`config.mk`:
```
export PLATFORM = asap7
export DESIGN_NAME = uart_delay_cfg_sched
export DESIGN_NICKNAME = d
export VERILOG_FILES = /design/src/rtl/uart_delay_cfg_sched.sv
export SDC_FILE = /design/constraint.sdc
export NUM_CORES = 1
export LEC_CHECK = 0
export BUFFER_PORTS_ARGS = -buffer_cell BUFx2_ASAP7_75t_R
export CORE_MARGIN = 2.5
export CORE_UTILIZATION = 30
export CORNER = TC
export DETAILED_ROUTE_END_ITERATION = 12
export PLACE_DENSITY = 0.49
export SLEW_MARGIN = 20
export SYNTH_ARGS = -nofsm -noshare
export SYNTH_HDL_FRONTEND = slang
export SYNTH_SLANG_ARGS = --single-unit
```
`constraint.sdc`:
```
# times in ps, capacitances in fF
create_clock -name I_clk_10M -period 630 [get_ports I_clk_10M]
set_input_delay 63 -clock I_clk_10M [delete_from_list [all_inputs] [get_ports I_clk_10M]]
set_output_delay 63 -clock I_clk_10M [all_outputs]
set_load 5 [all_outputs]
```
`src/rtl/uart_delay_cfg_sched.sv`:
```
// uart_delay_cfg_sched
//   Round-robin scheduler sharing one UART delay-configuration link between
//   four DAC-port requesters. Each request latches a 24-bit delay as pending;
//   the scheduler formats one 64-bit configuration word at a time and drives
//   the UART_TX_DATA data/valid/ready handshake.
//
// Ports
//   I_clk_10M     : single 10 MHz clock
//   I_rst_n       : asynchronous active-low reset
//   I_awg_id      : AWG ID placed in the frame, sampled at grant
//   I_req[3:0]    : per-port request strobe (bit i = port i+1)
//   I_delay_p1..4 : per-port delay, sampled with the matching I_req bit
//   I_tx_ready    : UART_TX_DATA idle / able to accept
//   O_data        : {HEADER, awg_id, port, delay}
//   O_data_valid  : frame valid, held until accepted
//   O_ack[3:0]    : one-cycle pulse on the port whose frame was accepted
//   O_err         : one-cycle pulse when a frame is abandoned on timeout
//   O_busy        : high whenever the scheduler is not idle
//   O_pending[3:0]: per-port pending flags
module uart_delay_cfg_sched #(
   parameter logic [31:0] HEADER      = 32'h02002000,
   parameter int unsigned GAP_CYC     = 16,
   parameter int unsigned TIMEOUT_CYC = 64
) (
   input  logic        I_clk_10M,
   input  logic        I_rst_n,
   input  logic [3:0]  I_awg_id,
   input  logic [3:0]  I_req,
   input  logic [23:0] I_delay_p1,
   input  logic [23:0] I_delay_p2,
   input  logic [23:0] I_delay_p3,
   input  logic [23:0] I_delay_p4,
   input  logic        I_tx_ready,
   output logic [63:0] O_data,
   output logic        O_data_valid,
   output logic [3:0]  O_ack,
   output logic        O_err,
   output logic        O_busy,
   output logic [3:0]  O_pending
);

   typedef enum logic [2:0] {
      ST_IDLE      = 3'd0,
      ST_SEND      = 3'd1,
      ST_WAIT_BUSY = 3'd2,
      ST_WAIT_DONE = 3'd3,
      ST_GAP       = 3'd4
   } state_t;

   localparam logic [7:0] GAP_LAST = 8'(GAP_CYC - 1);
   localparam logic [9:0] TO_LAST  = 10'(TIMEOUT_CYC - 1);

   state_t      state_q, state_d;
   logic [3:0]  pending_q, pending_d;
   logic [23:0] delay_q [4];
   logic [23:0] delay_d [4];
   logic [23:0] delay_in [4];
   logic [1:0]  last_grant_q, last_grant_d;
   logic [63:0] data_q, data_d;
   logic        valid_q, valid_d;
   logic [3:0]  ack_q, ack_d;
   logic        err_q, err_d;
   logic [7:0]  gap_cnt_q, gap_cnt_d;
   logic [9:0]  to_cnt_q, to_cnt_d;

   logic        win_vld;
   logic [1:0]  win_idx;
   logic [3:0]  port_num;
   logic [3:0]  grant_mask;
   logic [3:0]  pend_clr;
   logic [3:0]  pend_set;

   // Round-robin pick: search starts one past the last grant and wraps.
   // Returns {found, index}.
   function automatic logic [2:0] rr_pick(input logic [3:0] pend,
                                          input logic [1:0] last);
      logic [2:0] res;
      logic [1:0] idx;
      res = 3'b000;
      for (int k = 1; k <= 4; k++) begin
         idx = last + 2'(k);
         if (!res[2] && pend[idx]) begin
            res = {1'b1, idx};
         end
      end
      return res;
   endfunction

   assign delay_in[0] = I_delay_p1;
   assign delay_in[1] = I_delay_p2;
   assign delay_in[2] = I_delay_p3;
   assign delay_in[3] = I_delay_p4;

   assign {win_vld, win_idx} = rr_pick(pending_q, last_grant_q);
   assign port_num           = {2'b00, win_idx} + 4'd1;
   assign grant_mask         = 4'b0001 << last_grant_q;

   // State register
   always_ff @(posedge I_clk_10M or negedge I_rst_n) begin
      if (!I_rst_n) begin
         state_q <= ST_IDLE;
      end else begin
         state_q <= state_d;
      end
   end

   // Next-state logic
   always_comb begin
      state_d = state_q;
      case (state_q)
         ST_IDLE:      if (win_vld) state_d = ST_SEND;
         ST_SEND:      if (I_tx_ready) state_d = ST_WAIT_BUSY;
         ST_WAIT_BUSY: begin
            if (!I_tx_ready) begin
               state_d = ST_WAIT_DONE;
            end else if (to_cnt_q == TO_LAST) begin
               state_d = ST_GAP;
            end
         end
         ST_WAIT_DONE: if (I_tx_ready) state_d = ST_GAP;
         ST_GAP:       if (gap_cnt_q == GAP_LAST) state_d = ST_IDLE;
         default:      state_d = ST_IDLE;
      endcase
   end

   // Output / datapath logic
   always_comb begin
      data_d       = data_q;
      valid_d      = valid_q;
      ack_d        = 4'b0000;
      err_d        = 1'b0;
      last_grant_d = last_grant_q;
      gap_cnt_d    = gap_cnt_q;
      to_cnt_d     = to_cnt_q;
      pend_clr     = 4'b0000;
      pend_set     = 4'b0000;

      case (state_q)
         ST_IDLE: begin
            if (win_vld) begin
               data_d       = {HEADER, I_awg_id, port_num, delay_q[win_idx]};
               valid_d      = 1'b1;
               last_grant_d = win_idx;
            end
         end
         ST_SEND: begin
            if (I_tx_ready) begin
               valid_d  = 1'b0;
               ack_d    = grant_mask;
               pend_clr = grant_mask;
               to_cnt_d = 10'd0;
            end
         end
         ST_WAIT_BUSY: begin
            // The UART never went busy: give up and requeue the port so the
            // frame is retried later with whatever delay it holds by then.
            if (I_tx_ready) begin
               if (to_cnt_q == TO_LAST) begin
                  err_d     = 1'b1;
                  pend_set  = grant_mask;
                  gap_cnt_d = 8'd0;
               end else begin
                  to_cnt_d = to_cnt_q + 10'd1;
               end
            end
         end
         ST_WAIT_DONE: begin
            if (I_tx_ready) gap_cnt_d = 8'd0;
         end
         ST_GAP: begin
            if (gap_cnt_q != GAP_LAST) gap_cnt_d = gap_cnt_q + 8'd1;
         end
         default: ;
      endcase

      // A new request on the accept edge wins over the clear.
      pending_d = (pending_q & ~pend_clr) | pend_set | I_req;
      for (int i = 0; i < 4; i++) begin
         delay_d[i] = I_req[i] ? delay_in[i] : delay_q[i];
      end
   end

   // Datapath registers
   always_ff @(posedge I_clk_10M or negedge I_rst_n) begin
      if (!I_rst_n) begin
         pending_q    <= 4'b0000;
         last_grant_q <= 2'd3;
         data_q       <= 64'd0;
         valid_q      <= 1'b0;
         ack_q        <= 4'b0000;
         err_q        <= 1'b0;
         gap_cnt_q    <= 8'd0;
         to_cnt_q     <= 10'd0;
         for (int i = 0; i < 4; i++) begin
            delay_q[i] <= 24'd0;
         end
      end else begin
         pending_q    <= pending_d;
         last_grant_q <= last_grant_d;
         data_q       <= data_d;
         valid_q      <= valid_d;
         ack_q        <= ack_d;
         err_q        <= err_d;
         gap_cnt_q    <= gap_cnt_d;
         to_cnt_q     <= to_cnt_d;
         for (int i = 0; i < 4; i++) begin
            delay_q[i] <= delay_d[i];
         end
      end
   end

   assign O_data       = data_q;
   assign O_data_valid = valid_q;
   assign O_ack        = ack_q;
   assign O_err        = err_q;
   assign O_busy       = (state_q != ST_IDLE);
   assign O_pending    = pending_q;

endmodule

```
Yosys cells after proc, flatten, opt, wreduce, memory -nomap -nowiden. Cells that the tools add are included.

$lt $le $gt $ge: 5. Reduce and logical (&&, ||, !) cells: 16. Bitwise operators: 5. Equality and inequality tests: 16. Muxes and demuxes: 42. Shifts and indexed selects: 1. Add/subtract/negate cells: 6.

Operators by type and width (count): binary-select mux 24 bit (select 2 bit) (1); two-way mux 24 bit (2); two-way mux 8 bit (4); two-way mux 10 bit (3); two-way mux 3 bit (10); case mux 8 bit (3 select lines) (1); two-way mux 4 bit (5); case mux 10 bit (2 select lines) (1); != test 2 bit, second input constant (8); case mux 3 bit (5 select lines) (1); less-than comparator 2 x 3 -> 1 bit, second input constant (4); adder 10 x 1 -> 10 bit, second input constant (1); == test 10 x 6 -> 1 bit, second input constant (1); AND reduction 5 bit (2); two-way mux 1 bit (9); adder 8 x 1 -> 8 bit, second input constant (1); binary-select mux 1 bit (select 2 bit) (4); == test 8 x 4 -> 1 bit, second input constant (1); != test 8 x 4 -> 1 bit, second input constant (1); bitwise OR 4 bit (2); == test 3 x 2 -> 1 bit, second input constant (2); nonzero test 3 bit (2); adder 2 bit, second input constant (2); bitwise AND 4 bit (1); 17 further kinds (22).

Bits of input ports: 107. Logic and storage cells: 104. Flip-flop bits (word level): 162. Output and inout port bits: 75.

Depth between registers and ports, before layout. Gate-level depths: netlist (run 1).

Word-level depth: 17. Gate-level depth with buffers: 9. Gate-level depth less buffers: 6.

Least setup slack after synthesis (run 1). OpenSTA, ideal clock, no wires.

Path kind: register to register. Start point: register pending_q[1] (netlist: O_pending[1]). End point: register data_q[0] (netlist: O_data[0]). Data arrival time: 288.1 ps. Library setup time: 21.0 ps. Path slack: 320.9 ps. Stages on the path, launching flop included: 9. Buffers on the path: 2. Cell sequence: DFFASRHQNx1 INVx2 AO22x1 AOI221x1 BUFx3 BUFx3 AND2x2 AOI21x1 OA222x2.

Longest elaborated chain between the ends: 16.

RTL lines: start: declaration (RTL line 54) `logic [3:0] pending_q, pending_d;`; start signal: assignment (RTL line 198) `pending_q <= pending_d;`; binary-select mux 1 bit (select 2 bit) (RTL line 82) `if (!res[2] && pend[idx]) begin`; two-way mux 1 bit (implied by the code) (RTL line 82); two-way mux 3 bit (RTL line 82); zero test 1 bit (RTL line 82); logical AND 1 bit (RTL line 82); two-way mux 3 bit (RTL line 82); zero test 1 bit (RTL line 82); logical AND 1 bit (RTL line 82); two-way mux 3 bit (RTL line 82); zero test 1 bit (RTL line 82); logical AND 1 bit (RTL line 82); two-way mux 3 bit (*) (RTL line 82); NOT 2 -> 3 bit (implied by the code) (RTL line 141) `data_d = {HEADER, I_awg_id, port_num, delay_q[win_idx]};`; binary-select mux 24 bit (select 2 bit) (RTL line 141); two-way mux 24 bit (implied by the code) (2 in a row) (RTL line 141); end signal: assignment (RTL line 200) `data_q <= data_d;`; end: declaration (RTL line 59) `logic [63:0] data_q, data_d;`.

Mark *: on every way between the ends. The rest lies on a longest branch, timed or not. The select of a mux whose other input is x is not followed. A chain may end at the register's enable or synchronous reset.

Worst setup path in the final report (run 1).
Start point: register last_grant_q[1]. End point: register data_q[12] (netlist: O_data[12]).

Longest elaborated chain between the ends: 17.

RTL lines: start: declaration (RTL line 58) `logic [1:0] last_grant_q, last_grant_d;`; start signal: assignment (RTL line 199) `last_grant_q <= last_grant_d;`; adder 2 x 1 -> 2 bit (RTL line 81) `idx = last + 2'(k);`; binary-select mux 1 bit (select 2 bit) (RTL line 82); two-way mux 1 bit (implied by the code) (RTL line 82); two-way mux 3 bit (RTL line 82); zero test 1 bit (RTL line 82); logical AND 1 bit (RTL line 82); two-way mux 3 bit (RTL line 82); zero test 1 bit (RTL line 82); logical AND 1 bit (RTL line 82); two-way mux 3 bit (RTL line 82); zero test 1 bit (RTL line 82); logical AND 1 bit (RTL line 82); two-way mux 3 bit (*) (RTL line 82); NOT 2 -> 3 bit (implied by the code) (RTL line 141); binary-select mux 24 bit (select 2 bit) (RTL line 141); two-way mux 24 bit (implied by the code) (2 in a row) (RTL line 141).

Marks and branches as above.

==> key figures, run 1 <==
Status
  • Status: completed

Setup path
  • Crit path max-delay family: compound AO/OA/AOI/OAI gates
  • CP Class: reg -> reg
  • Cells on worst reg2reg path: 6
  • Critical Path End Type: register
  • Worst R2R Setup Slack: 214 ps
  • Crit path launch type: register
  • Slowest CP cell: AO221x2
  • Worst EP required: 696 ps
  • R2R Path End: O_data[12]$_DFFE_PN0P_
  • Max incr delay on CP: around 100 ps
  • Crit Reg-Reg Startpoint: last_grant_q[1]$_DFFE_PN1P_
  • CP Max Fanout: 35
  • CP Depth: 6
  • CP bufs+invs: 2
  • CP Cell Sequence: INVx1 > AO22x1 > AO221x2 > BUFx3 > AOI21x1 > OA222x2
  • Critical path arrival: 482 ps

Global routing
  • GR Overflow Total: 0
  • Largest net degree at the start of global routing: 98
  • Aggregate global-route resource usage: 0.0608
  • GR Layer Usage M2: 0.122
  • Vias in the first global route: 7580
  • M4 Resource Use GR: 0.0319
  • GRT busiest layer: M2
  • First-pass GRT wire length: 4540 um
  • M3 GRT Util: 0.118

Pwr
  • P per Cell Area: 8570 nW/um^2
  • Max IR drop VDD: 2.34 mV
  • Pleak: 90.4 nW

Placement
  • Placed cell area: 132 um^2
  • Gpl congestion: 0.532
  • Dpl ws: 222 ps
  • IO buf count: 150
  • Hpwl dp: around 2300 um

Routing
  • WL final: between 3000 and 4000 um
  • M2 WL: 1130 um
  • DR vias: 8152
  • Avg Vias per Cell: 6.31
  • WL/cell: 2.39 um
  • Detailed Route Iter0 Violations: 175
  • Remaining DRCs: 0
  • Pre-Repair DR Iteration Count: 4
  • M4 wire length: 285 um
  • WL M3: approximately 1500 um
  • DRT antenna net count: 0

Worst hold path
  • Hold endpoint: delay_q[86]$_DFFE_PN0P_
  • Hold WC Path Type: in -> reg
  • Hold Path Origin: I_delay_p1[14]
  • Worst hold path stage count: 4

Yosys
  • Share of flip-flops with an asynchronous set or reset: 1.00
  • Cells after Synth: 756
  • Yosys warnings: 1
  • Unique masters post-synth: 33
  • Mapped cell area: between 100 and 150 um^2
  • Sequential share of the synthesized area: 0.532
  • Post-Syn Area per Cell: 0.152 um^2
  • Prevailing post-synth register cell: DFFASRHQNx1
  • Synthesis-stage register bit count: ~160

CTS
  • TritonCTS clock tree: done
  • CTS max path bufs: 2
  • Clock latency at the later pin of the worst-skew pair: 87 ps
  • Root Buffer: BUFx4
  • CTS Buf Count: 17
  • Sink Count: 161
  • Clock transition at the registers of the reported paths: 17 ps
  • Post-CTS Hold Fix Bufs: 95
  • Post-CTS Resized: 0
  • CTS H-tree lvls: 4
  • Postcts setup bufs: 0

Die
  • CORE AREA: roughly 370 um^2
  • Row cnt: 71
  • Chip Width: 24.6 um
  • Die footprint: 603 um^2
  • I/O Pins: approximately 180
  • Chip height: 24.6 um
  • Initial Utilization: 0.307

Flow run
  • Max Cap Violations: 0

Timing
  • Fmax: 2400 MHz
  • Actual slew at the worst max-slew pin: approximately 230 ps
  • Final worst slack: 214 ps
  • Final TNS setup: 0 ps
  • Max-slew violations: 0
  • RSZ-0062 raised after global routing: no
  • Fin. Hold Viols: 0
  • # setup viols final: 0
  • Slew margin rel.: 0.267
  • Fin crit share: 0.661
  • Tmin final: 416 ps
  • Worst Skew: between 5 and 6 ps
  • Final hold slack: ~7.7 ps

Finish
  • Nets@finish: approximately 1200
  • Fillers: between 1500 and 2000
  • Sequential cell area: 61.0 um^2
  • Final Cell Area: 144 um^2
  • Share of cells above drive strength 1: 0.344
  • Synth-to-layout area growth: 25.8%
  • Area occupied by multi-input gates: around 44 um^2
  • N_diodes: 0
==> state kept, by name (all words and copies together), names as in the netlist <==
name	count
O_data	32
delay_q	96
O_data_valid	1
to_cnt_q	10
last_grant_q	2
O_pending	4
O_err	1
gap_cnt_q	8
O_ack	4
state_q	3
==> how the worst max path moves through the flow <==
stage	from	to
floorplan	O_pending[1]$_DFF_PN0_	O_data[0]$_DFFE_PN0P_
global placement	last_grant_q[1]$_DFFE_PN1P_	O_data[12]$_DFFE_PN0P_
detailed placement	last_grant_q[1]$_DFFE_PN1P_	O_data[9]$_DFFE_PN0P_
CTS	last_grant_q[1]$_DFFE_PN1P_	O_data[9]$_DFFE_PN0P_
global route	last_grant_q[1]$_DFFE_PN1P_	O_data[8]$_DFFE_PN0P_
finish	last_grant_q[1]$_DFFE_PN1P_	O_data[12]$_DFFE_PN0P_
==> synth_stat cells, types with 2 or more instances <==
master	count	share of area
AND2x2	56	0.043
OAI21x1	13	0.013
XOR2x2	3	0.0042
OA211x2	3	0.0030
AO22x1	2	0.0023
AND3x1	15	0.011
DFFASRHQNx1	161	0.53
AOI21x1	50	0.051
OA222x2	24	0.037
NOR2x1	100	0.076
AO21x1	111	0.085
OR4x1	6	0.0053
NAND2x1	15	0.011
AND4x1	6	0.0053
BUFx3	8	0.0061
OR3x1	13	0.0099
OA21x2	13	0.012
AO221x1	4	0.0051
OR2x2	5	0.0038
INVx1	63	0.024
INVx2	4	0.0020
BUFx2	67	0.043
BUFx6f	4	0.0051
==> logic make-up (layout without fill, tap and decap cells) <==
group	Yosys count	count (layout)	synth area share
AO/OA/AOI/OAI	224	224	0.212
AND/OR/NAND/NOR	218	218	0.169
flip-flops	161	161	0.532
buffers and inverters	147	350	0.0808
XOR/XNOR	4	4	0.00559
other	2	192	0.000762
==> power breakdown <==
group | leakage, nW | internal, mW | switching, mW | total (mW)
clock | 6.80 | 0.139 | 0.118 | 0.257
sequential | 27.8 | 0.337 | 0.0459 | 0.383
combinational | 55.7 | 0.258 | 0.339 | 0.597
total | 90.4 | 0.734 | 0.503 | 1.24
==> per-stage QoR <==
stage	total power, mW	utilization	instances
final	1.24	0.386	1291
after detailed placement	0.977	0.354	1162
after global placement	0.976	0.354	1162
after global routing	1.29	0.386	1291
after floorplan	0.888	-	946
after CTS	1.25	0.385	1288
==> cell type report <==
type / count / area share
timing repair buffer: 252 / 0.129
tap: 142 / 0.0287
multi-input combinational: 446 / 0.307
inverter: 67 / 0.0207
sequential: 161 / 0.423
clock buffer: 23 / 0.0289
tie: 192 / 0.0582
clock inverter: 8 / 0.00444
==> layer usage <==
layer,vias up,part of all wire
M7,-,0
M6,0,0
M5,0,0.066
M4,124,0.092
M3,382,0.47
M2,4580,0.37
M1,3066,-
==> worst register-to-register path, stage by stage, from the launching register on <==
cell	delay (ps)
DFFASRHQNx1	89
INVx1	28
AO22x1	36
AO221x2	100
BUFx3	82
AOI21x1	26
OA222x2	35
==> placed cells by master, fill, tap and decap left out, types with 4 or more instances in the layout <==
cell | netlist | final
OR3x1 | 13 | 13
AND3x1 | 15 | 15
INVx1 | 63 | 63
BUFx2 | 67 | 248
NOR2x1 | 100 | 100
INVx2 | 4 | 4
AO21x1 | 111 | 111
AND2x2 | 56 | 56
INVx3 | 0 | 5
OAI21x1 | 13 | 13
AND4x1 | 6 | 6
AOI21x1 | 50 | 50
OR4x1 | 6 | 6
BUFx10 | 0 | 18
TIELOx1 | 1 | 31
NAND2x1 | 15 | 15
TIEHIx1 | 1 | 161
DFFASRHQNx1 | 161 | 161
OA222x2 | 24 | 24
OR2x2 | 5 | 5
OA21x2 | 13 | 13
Note: power is estimated with default switching activity, not from simulation.
==> run 2, diff against run 1 <==
--- a/config.mk
+++ b/config.mk
@@ -5,6 +5,7 @@
 export SDC_FILE = /design/constraint.sdc
 export NUM_CORES = 1
 export LEC_CHECK = 0
+export ABC_AREA = 1
 export BUFFER_PORTS_ARGS = -buffer_cell BUFx2_ASAP7_75t_R
 export CORE_MARGIN = 2.5
 export CORE_UTILIZATION = 30
==> constraint.sdc (replaced) <==
# times in ps, capacitances in fF
create_clock -name I_clk_10M -period 390 [get_ports I_clk_10M]
set_input_delay 39 -clock I_clk_10M [delete_from_list [all_inputs] [get_ports I_clk_10M]]
set_output_delay 39 -clock I_clk_10M [all_outputs]
set_load 5 [all_outputs]
==> key figures, run 2 <==
Routing
  • WL final: about 3600 um
  • Detailed Route Iter0 Violations: 221
  • Pre-Repair DR Iteration Count: 4
  • WL/cell: 2.05 um
  • DRT antenna net count: 0
  • Remaining DRCs: 0
  • Avg Vias per Cell: 5.87
  • DR vias: ~10000

Finish
  • Fillers: approximately 2400
  • Max reg flops: between 90 and 100
  • Synth-to-layout area growth: 37.8%
  • Register with the most flip-flops: delay_q
  • Nets@finish: roughly 1700
  • Share of cells above drive strength 1: 0.360
  • Final Cell Area: 182 um^2
  • N_diodes: 0
  • Most frequent cells in the layout: 460 x BUFx2, 161 x DFFASRHQNx1, 161 x TIEHIx1
  • Most common cell after layout, fill and taps aside: BUFx2

Timing
  • # setup viols final: 0
  • Fmax: around 2600 MHz
  • Final worst slack: between 6 and 7 ps
  • Fin. Hold Viols: 0
  • Max-slew violations: 0
  • Final TNS setup: 0 ps
  • Fin crit share: 0.983
  • Actual slew at the worst max-slew pin: 184 ps
  • RSZ-0062 raised after global routing: yes
  • Slew margin rel.: 0.424
  • Worst Skew: 7.30 ps
  • Tmin final: 383 ps

Yosys
  • Ranking of synthesized cells by area: DFFASRHQNx1 46%, NOR2x1 8.7%, AO21x1 7.5%
  • Sequential share of the synthesized area: 0.462
  • Post-Syn Area per Cell: 0.139 um^2
  • Cells after Synth: ~950
  • Post-synthesis simple-gate area fraction: 0.165
  • Synthesis-stage register bit count: 161
  • Mapped cell area: 132 um^2
  • Yosys warnings: 1
  • Count leader, synth: DFFASRHQNx1
  • Top-area cell type share of the netlist area: 0.462
  • Share of flip-flops with an asynchronous set or reset: 1.00
  • Commonest cells in the netlist: 161 x DFFASRHQNx1, 148 x INVx1, 132 x NOR2x1
  • Xor and xnor fraction of the mapped netlist area: 0.0109
  • Prevailing post-synth register cell: DFFASRHQNx1
  • Adder-cell share of the synthesized area: 0
  • Unique masters post-synth: 31
  • Complex-gate fraction of the synthesized area: 0.261
  • Largest area contributor in the netlist: DFFASRHQNx1
  • Largest family of logic cells by synthesized area: compound AO/OA/AOI/OAI gates

Setup path
  • Worst EP required: 460 ps
  • Cells on worst reg2reg path: 13
  • Worst R2R Setup Slack: 7 ps
  • Cell mode on critical path: NOR2x1
  • Crit path launch type: register
  • CP Depth: 13
  • Crit Reg-Reg Startpoint: last_grant_q[0]$_DFFE_PN1P_
  • Crit path max-delay family: simple AND/OR/NAND/NOR gates
  • CP Class: reg -> reg
  • Max incr delay on CP: ~75 ps
  • CP Cell Sequence: BUFx6f > NOR2x1 > NOR2x1 > NAND2x1 > INVx1 > NOR2x1 > NOR2x2 > INVx3 > BUFx16f > AOI21x1 > OAI21x1 > NAND2x1 > OAI21x1
  • R2R Path End: O_data[21]$_DFFE_PN0P_
  • Critical path arrival: 453 ps
  • Slowest CP cell: DFFASRHQNx1
  • CP bufs+invs: 4
  • Worst Setup SP: last_grant_q[0]$_DFFE_PN1P_
  • Critical Path End: O_data[21]$_DFFE_PN0P_
  • Critical Path End Type: register
  • CP Max Fanout: 40

Die
  • Die footprint: 676 um^2
  • I/O Pins: between 150 and 200
  • Initial Utilization: 0.304
  • Row cnt: 77
  • CORE AREA: 436 um^2
  • Chip height: 26.0 um
  • Chip Width: around 26 um

Placement
  • Dpl ws: 3.23 ps
  • Hpwl dp: between 2000 and 3000 um
  • Placed cell area: 153 um^2
  • Gpl congestion: 0.541
  • IO buf count: 150

Status
  • Status: completed

Global routing
  • GR Overflow Total: 0
  • Largest net degree at the start of global routing: 56
  • Vias in the first global route: 9811
  • First-pass GRT wire length: 5410 um
  • Aggregate global-route resource usage: 0.0643

Pwr
  • Pleak: roughly 120 nW
  • P per Cell Area: ~15000 nW/um^2
  • Total Power: 2.71 mW
  • Max IR drop VDD: 8.26 mV

Flow run
  • Max Cap Violations: 0

CTS
  • Clock transition at the registers of the reported paths: 17 ps
  • Root Buffer: BUFx4
  • CTS max path bufs: 2
  • TritonCTS clock tree: done
  • CTS H-tree lvls: 4
  • Sink Count: 161
  • CTS Buf Count: 17
  • Clock latency at the later pin of the worst-skew pair: just over 90 ps

Worst hold path
  • Hold WC Path Type: in -> reg
## run 2: worst min-delay path by stage
stage | startpoint | endpoint | cells past startpoint
after floorplan | I_rst_n | last_grant_q[0]$_DFFE_PN1P_ | 0
after detailed placement | O_data[45]$_DFFE_PN0P_ | O_data[45]$_DFFE_PN0P_ | 1
after CTS | I_delay_p2[8] | delay_q[56]$_DFFE_PN0P_ | 2
final | I_tx_ready | state_q[0]$_DFFE_PN0P_ | 5
after global routing | I_tx_ready | O_err$_DFF_PN0_ | 4
after global placement | O_data[45]$_DFFE_PN0P_ | O_data[45]$_DFFE_PN0P_ | 1
## run 2: area by class of cell
class | count | area, um^2 | area share
Sequential cell | 161 | 61.0 | 0.335
Multi-Input combinational cell | 552 | 57.8 | 0.317
Tap cell | 154 | 4.49 | 0.0246
Clock buffer | 26 | 4.72 | 0.0259
Tie cell | 192 | 8.40 | 0.0461
Timing Repair Buffer | 504 | 38.7 | 0.212
Clock inverter | 6 | 0.510 | 0.00280
Inverter | 150 | 6.63 | 0.0364
## run 2: per-stage QoR
step | hold slack, ps | utilization | cells
CTS | -34.2 | 0.412 | 1714
finish | 12.0 | 0.418 | 1745
detailed placement | 56.2 | 0.352 | 1395
global route | 5.71 | 0.418 | 1745
floorplan | 12.3 | - | 1139
global placement | 56.5 | 0.352 | 1395
## run 2: cell families (layout without fill, tap and decap cells)
logic type	after synthesis	in the layout
AND/OR/NAND/NOR	243	243
AO/OA/AOI/OAI	300	300
XOR/XNOR	9	9
buffers and inverters	234	686
flip-flops	161	161
other	2	192
## run 2: metal layers
metal / wire (um) / global-route usage / up-vias
M1: - / - / 4068
M2: 1300 / 0.127 / 5637
M3: 1770 / 0.131 / 406
M4: 313 / 0.0340 / 132
M5: 191 / 0.0232 / 2
M6: 0 / 0 / 0
M7: 0 / 0 / -
## run 2: worst reg2reg max path, delay by kind of cell (launching register included)
kind / cells / stage delay [ps]
buf+inv: 4 / 86
flops: 1 / 75
compound gates: 3 / 84
simple gates: 6 / 117
## run 2: what timing repair did
item                                   CTS  global route
setup buffers                            0            10
hold buffers                           287            20
endpoints found under the hold margin  144             9
setup endpoints to repair                0            26
gates resized for setup                  0            13
## run 2: report_power, final
| part | leakage, nW | switching [mW] | internal, mW |
|---|---|---|---|
| logic | 86.3 | 1.06 | 0.615 |
| registers | 27.3 | 0.0596 | 0.530 |
| clock network | 7.46 | 0.195 | 0.252 |
| total | 121 | 1.32 | 1.40 |
==> run 3, diff against run 2 <==
--- a/config.mk
+++ b/config.mk
@@ -5,7 +5,6 @@
 export SDC_FILE = /design/constraint.sdc
 export NUM_CORES = 1
 export LEC_CHECK = 0
-export ABC_AREA = 1
 export BUFFER_PORTS_ARGS = -buffer_cell BUFx2_ASAP7_75t_R
 export CORE_MARGIN = 2.5
 export CORE_UTILIZATION = 30
==> key figures, run 3 (synthesis results as in run 1) <==
Timing
  • Fin. Hold Viols: 0
  • Fmax: just under 3000 MHz
  • Actual slew at the worst max-slew pin: 232 ps
  • Slew margin rel.: 0.277
  • Max-slew violations: 0
  • # setup viols final: 0
  • Worst Skew: 5.51 ps
  • Final TNS setup: 0 ps
  • RSZ-0062 raised after global routing: no
  • Fin crit share: 0.862
  • Tmin final: 336 ps
  • Final hold slack: between 5 and 6 ps

Routing
  • DR vias: 8869
  • Pre-Repair DR Iteration Count: 4
  • WL final: 3220 um
  • DRT antenna net count: 0
  • M2 WL: 1190 um
  • WL M3: 1560 um
  • WL/cell: approximately 2.2 um
  • Remaining DRCs: 0
  • Detailed Route Iter0 Violations: between 150 and 200
  • M4 wire length: 291 um
  • Avg Vias per Cell: 6.06
  • DR top layer: M5

CTS
  • CTS max path bufs: 2
  • Post-CTS Resized: 0
  • CTS Buf Count: 17
  • Clock transition at the registers of the reported paths: 17 ps
  • TritonCTS clock tree: done
  • Sink Count: 161
  • CTS H-tree lvls: 4
  • Clock latency at the later pin of the worst-skew pair: 87 ps
  • Root Buffer: BUFx4

Global routing
  • Vias in the first global route: 8233
  • GR Overflow Total: 0
  • Largest net degree at the start of global routing: 72
  • First-pass GRT wire length: 4800 um
  • Aggregate global-route resource usage: 0.0636

Setup path
  • Slowest CP cell: DFFASRHQNx1
  • Max incr delay on CP: between 70 and 80 ps
  • Cells on worst reg2reg path: 7
  • CP bufs+invs: 2
  • Critical path arrival: 403 ps
  • Crit path max-delay family: compound AO/OA/AOI/OAI gates
  • Crit path launch type: register
  • Critical Path End Type: register
  • CP Depth: 7
  • Worst EP required: 457 ps
  • CP Class: reg -> reg
  • CP Max Fanout: 48
  • CP Cell Sequence: INVx2 > AO22x1 > AOI221x1 > BUFx3 > AND2x2 > AOI21x1 > OA222x2

Die
  • Initial Utilization: 0.307
  • Chip height: 24.6 um
  • Row cnt: 71
  • Chip Width: 24.6 um
  • Die footprint: between 600 and 700 um^2
  • CORE AREA: 374 um^2
  • I/O Pins: 182

Finish
  • Core Util, Final: 0.421
  • Fin cells: 1464
  • Nets@finish: 1416
  • Synth-to-layout area growth: 37.0%
  • Fillers: 2014
  • Most common cell after layout, fill and taps aside: BUFx2
  • Share of cells above drive strength 1: 0.430
  • N_diodes: 0
  • Final Cell Area: roughly 160 um^2
  • Max reg flops: 96
  • Most frequent cells in the layout: 411 x BUFx2, 161 x DFFASRHQNx1, 161 x TIEHIx1
  • Register with the most flip-flops: delay_q

Worst hold path
  • Worst hold path stage count: 4
  • Hold WC Path Type: in -> reg

Placement
  • Hpwl dp: 2380 um
  • IO buf count: 150
  • Placed cell area: 133 um^2
  • Cells after DPL: 1171
  • Gpl congestion: slightly above 0.5

Pwr
  • Pleak: roughly 100 nW
  • P per Cell Area: about 13000 nW/um^2
  • Max IR drop VDD: 3.86 mV

Status
  • Status: completed

Flow run
  • Max Cap Violations: 0
run 3: metal layers:
layer,up-vias,track usage
M1,3411,-
M2,4943,0.130
M3,394,0.127
M4,121,0.0307
M5,0,0.0244
M6,0,0
M7,-,0
run 3: path summary, 6_finish.rpt:
path | startpoint | end | slack (ps)
max | O_pending[1]$_DFF_PN0_ | O_data[8]$_DFFE_PN0P_ | 54
min | I_delay_p2[1] | delay_q[49]$_DFFE_PN0P_ | 6
max reg2reg | O_pending[1]$_DFF_PN0_ | O_data[8]$_DFFE_PN0P_ | 54
min reg2reg | O_data[45]$_DFFE_PN0P_ | O_data[45]$_DFFE_PN0P_ | 56
max in group asynchronous | I_rst_n | O_pending[0]$_DFF_PN0_ | 265
min in group asynchronous | I_rst_n | last_grant_q[1]$_DFFE_PN1P_ | 20
run 3: layout make-up:
type	instances	area (um^2)	share of cell area
sequential	161	61.0	0.388
tap	142	4.14	0.0263
multi-input combinational	446	44.4	0.282
timing repair buffer	424	31.4	0.199
clock buffer	19	3.62	0.0230
clock inverter	13	1.30	0.00825
tie	192	8.40	0.0534
inverter	67	2.99	0.0190
run 3: repair_timing:
item | 4_1_cts | 5_1_grt
setup buffers | 0 | 0
endpoints found under the hold margin | 136 | 60
setup endpoints to repair | 0 | 0
hold buffers | 201 | 60
run 3: through the flow:
step	power (mW)	setup slack, ps
floorplan	1.43	80.9
global placement	1.59	66.4
detailed placement	1.59	60.7
CTS	2.05	57.8
global route	2.13	41.1
finish	2.04	53.8
run 3: worst reg2reg max path, stage delays in order, from the launching register on:
cell         delay (ps)
DFFASRHQNx1          80
INVx2                21
AO22x1               31
AOI221x1             18
BUFx3                58
AND2x2               57
AOI21x1              16
OA222x2              36
run 3: power breakdown:
part | switching [mW] | internal [mW]
clock network | 0.212 | 0.210
registers | 0.0695 | 0.544
logic | 0.560 | 0.443
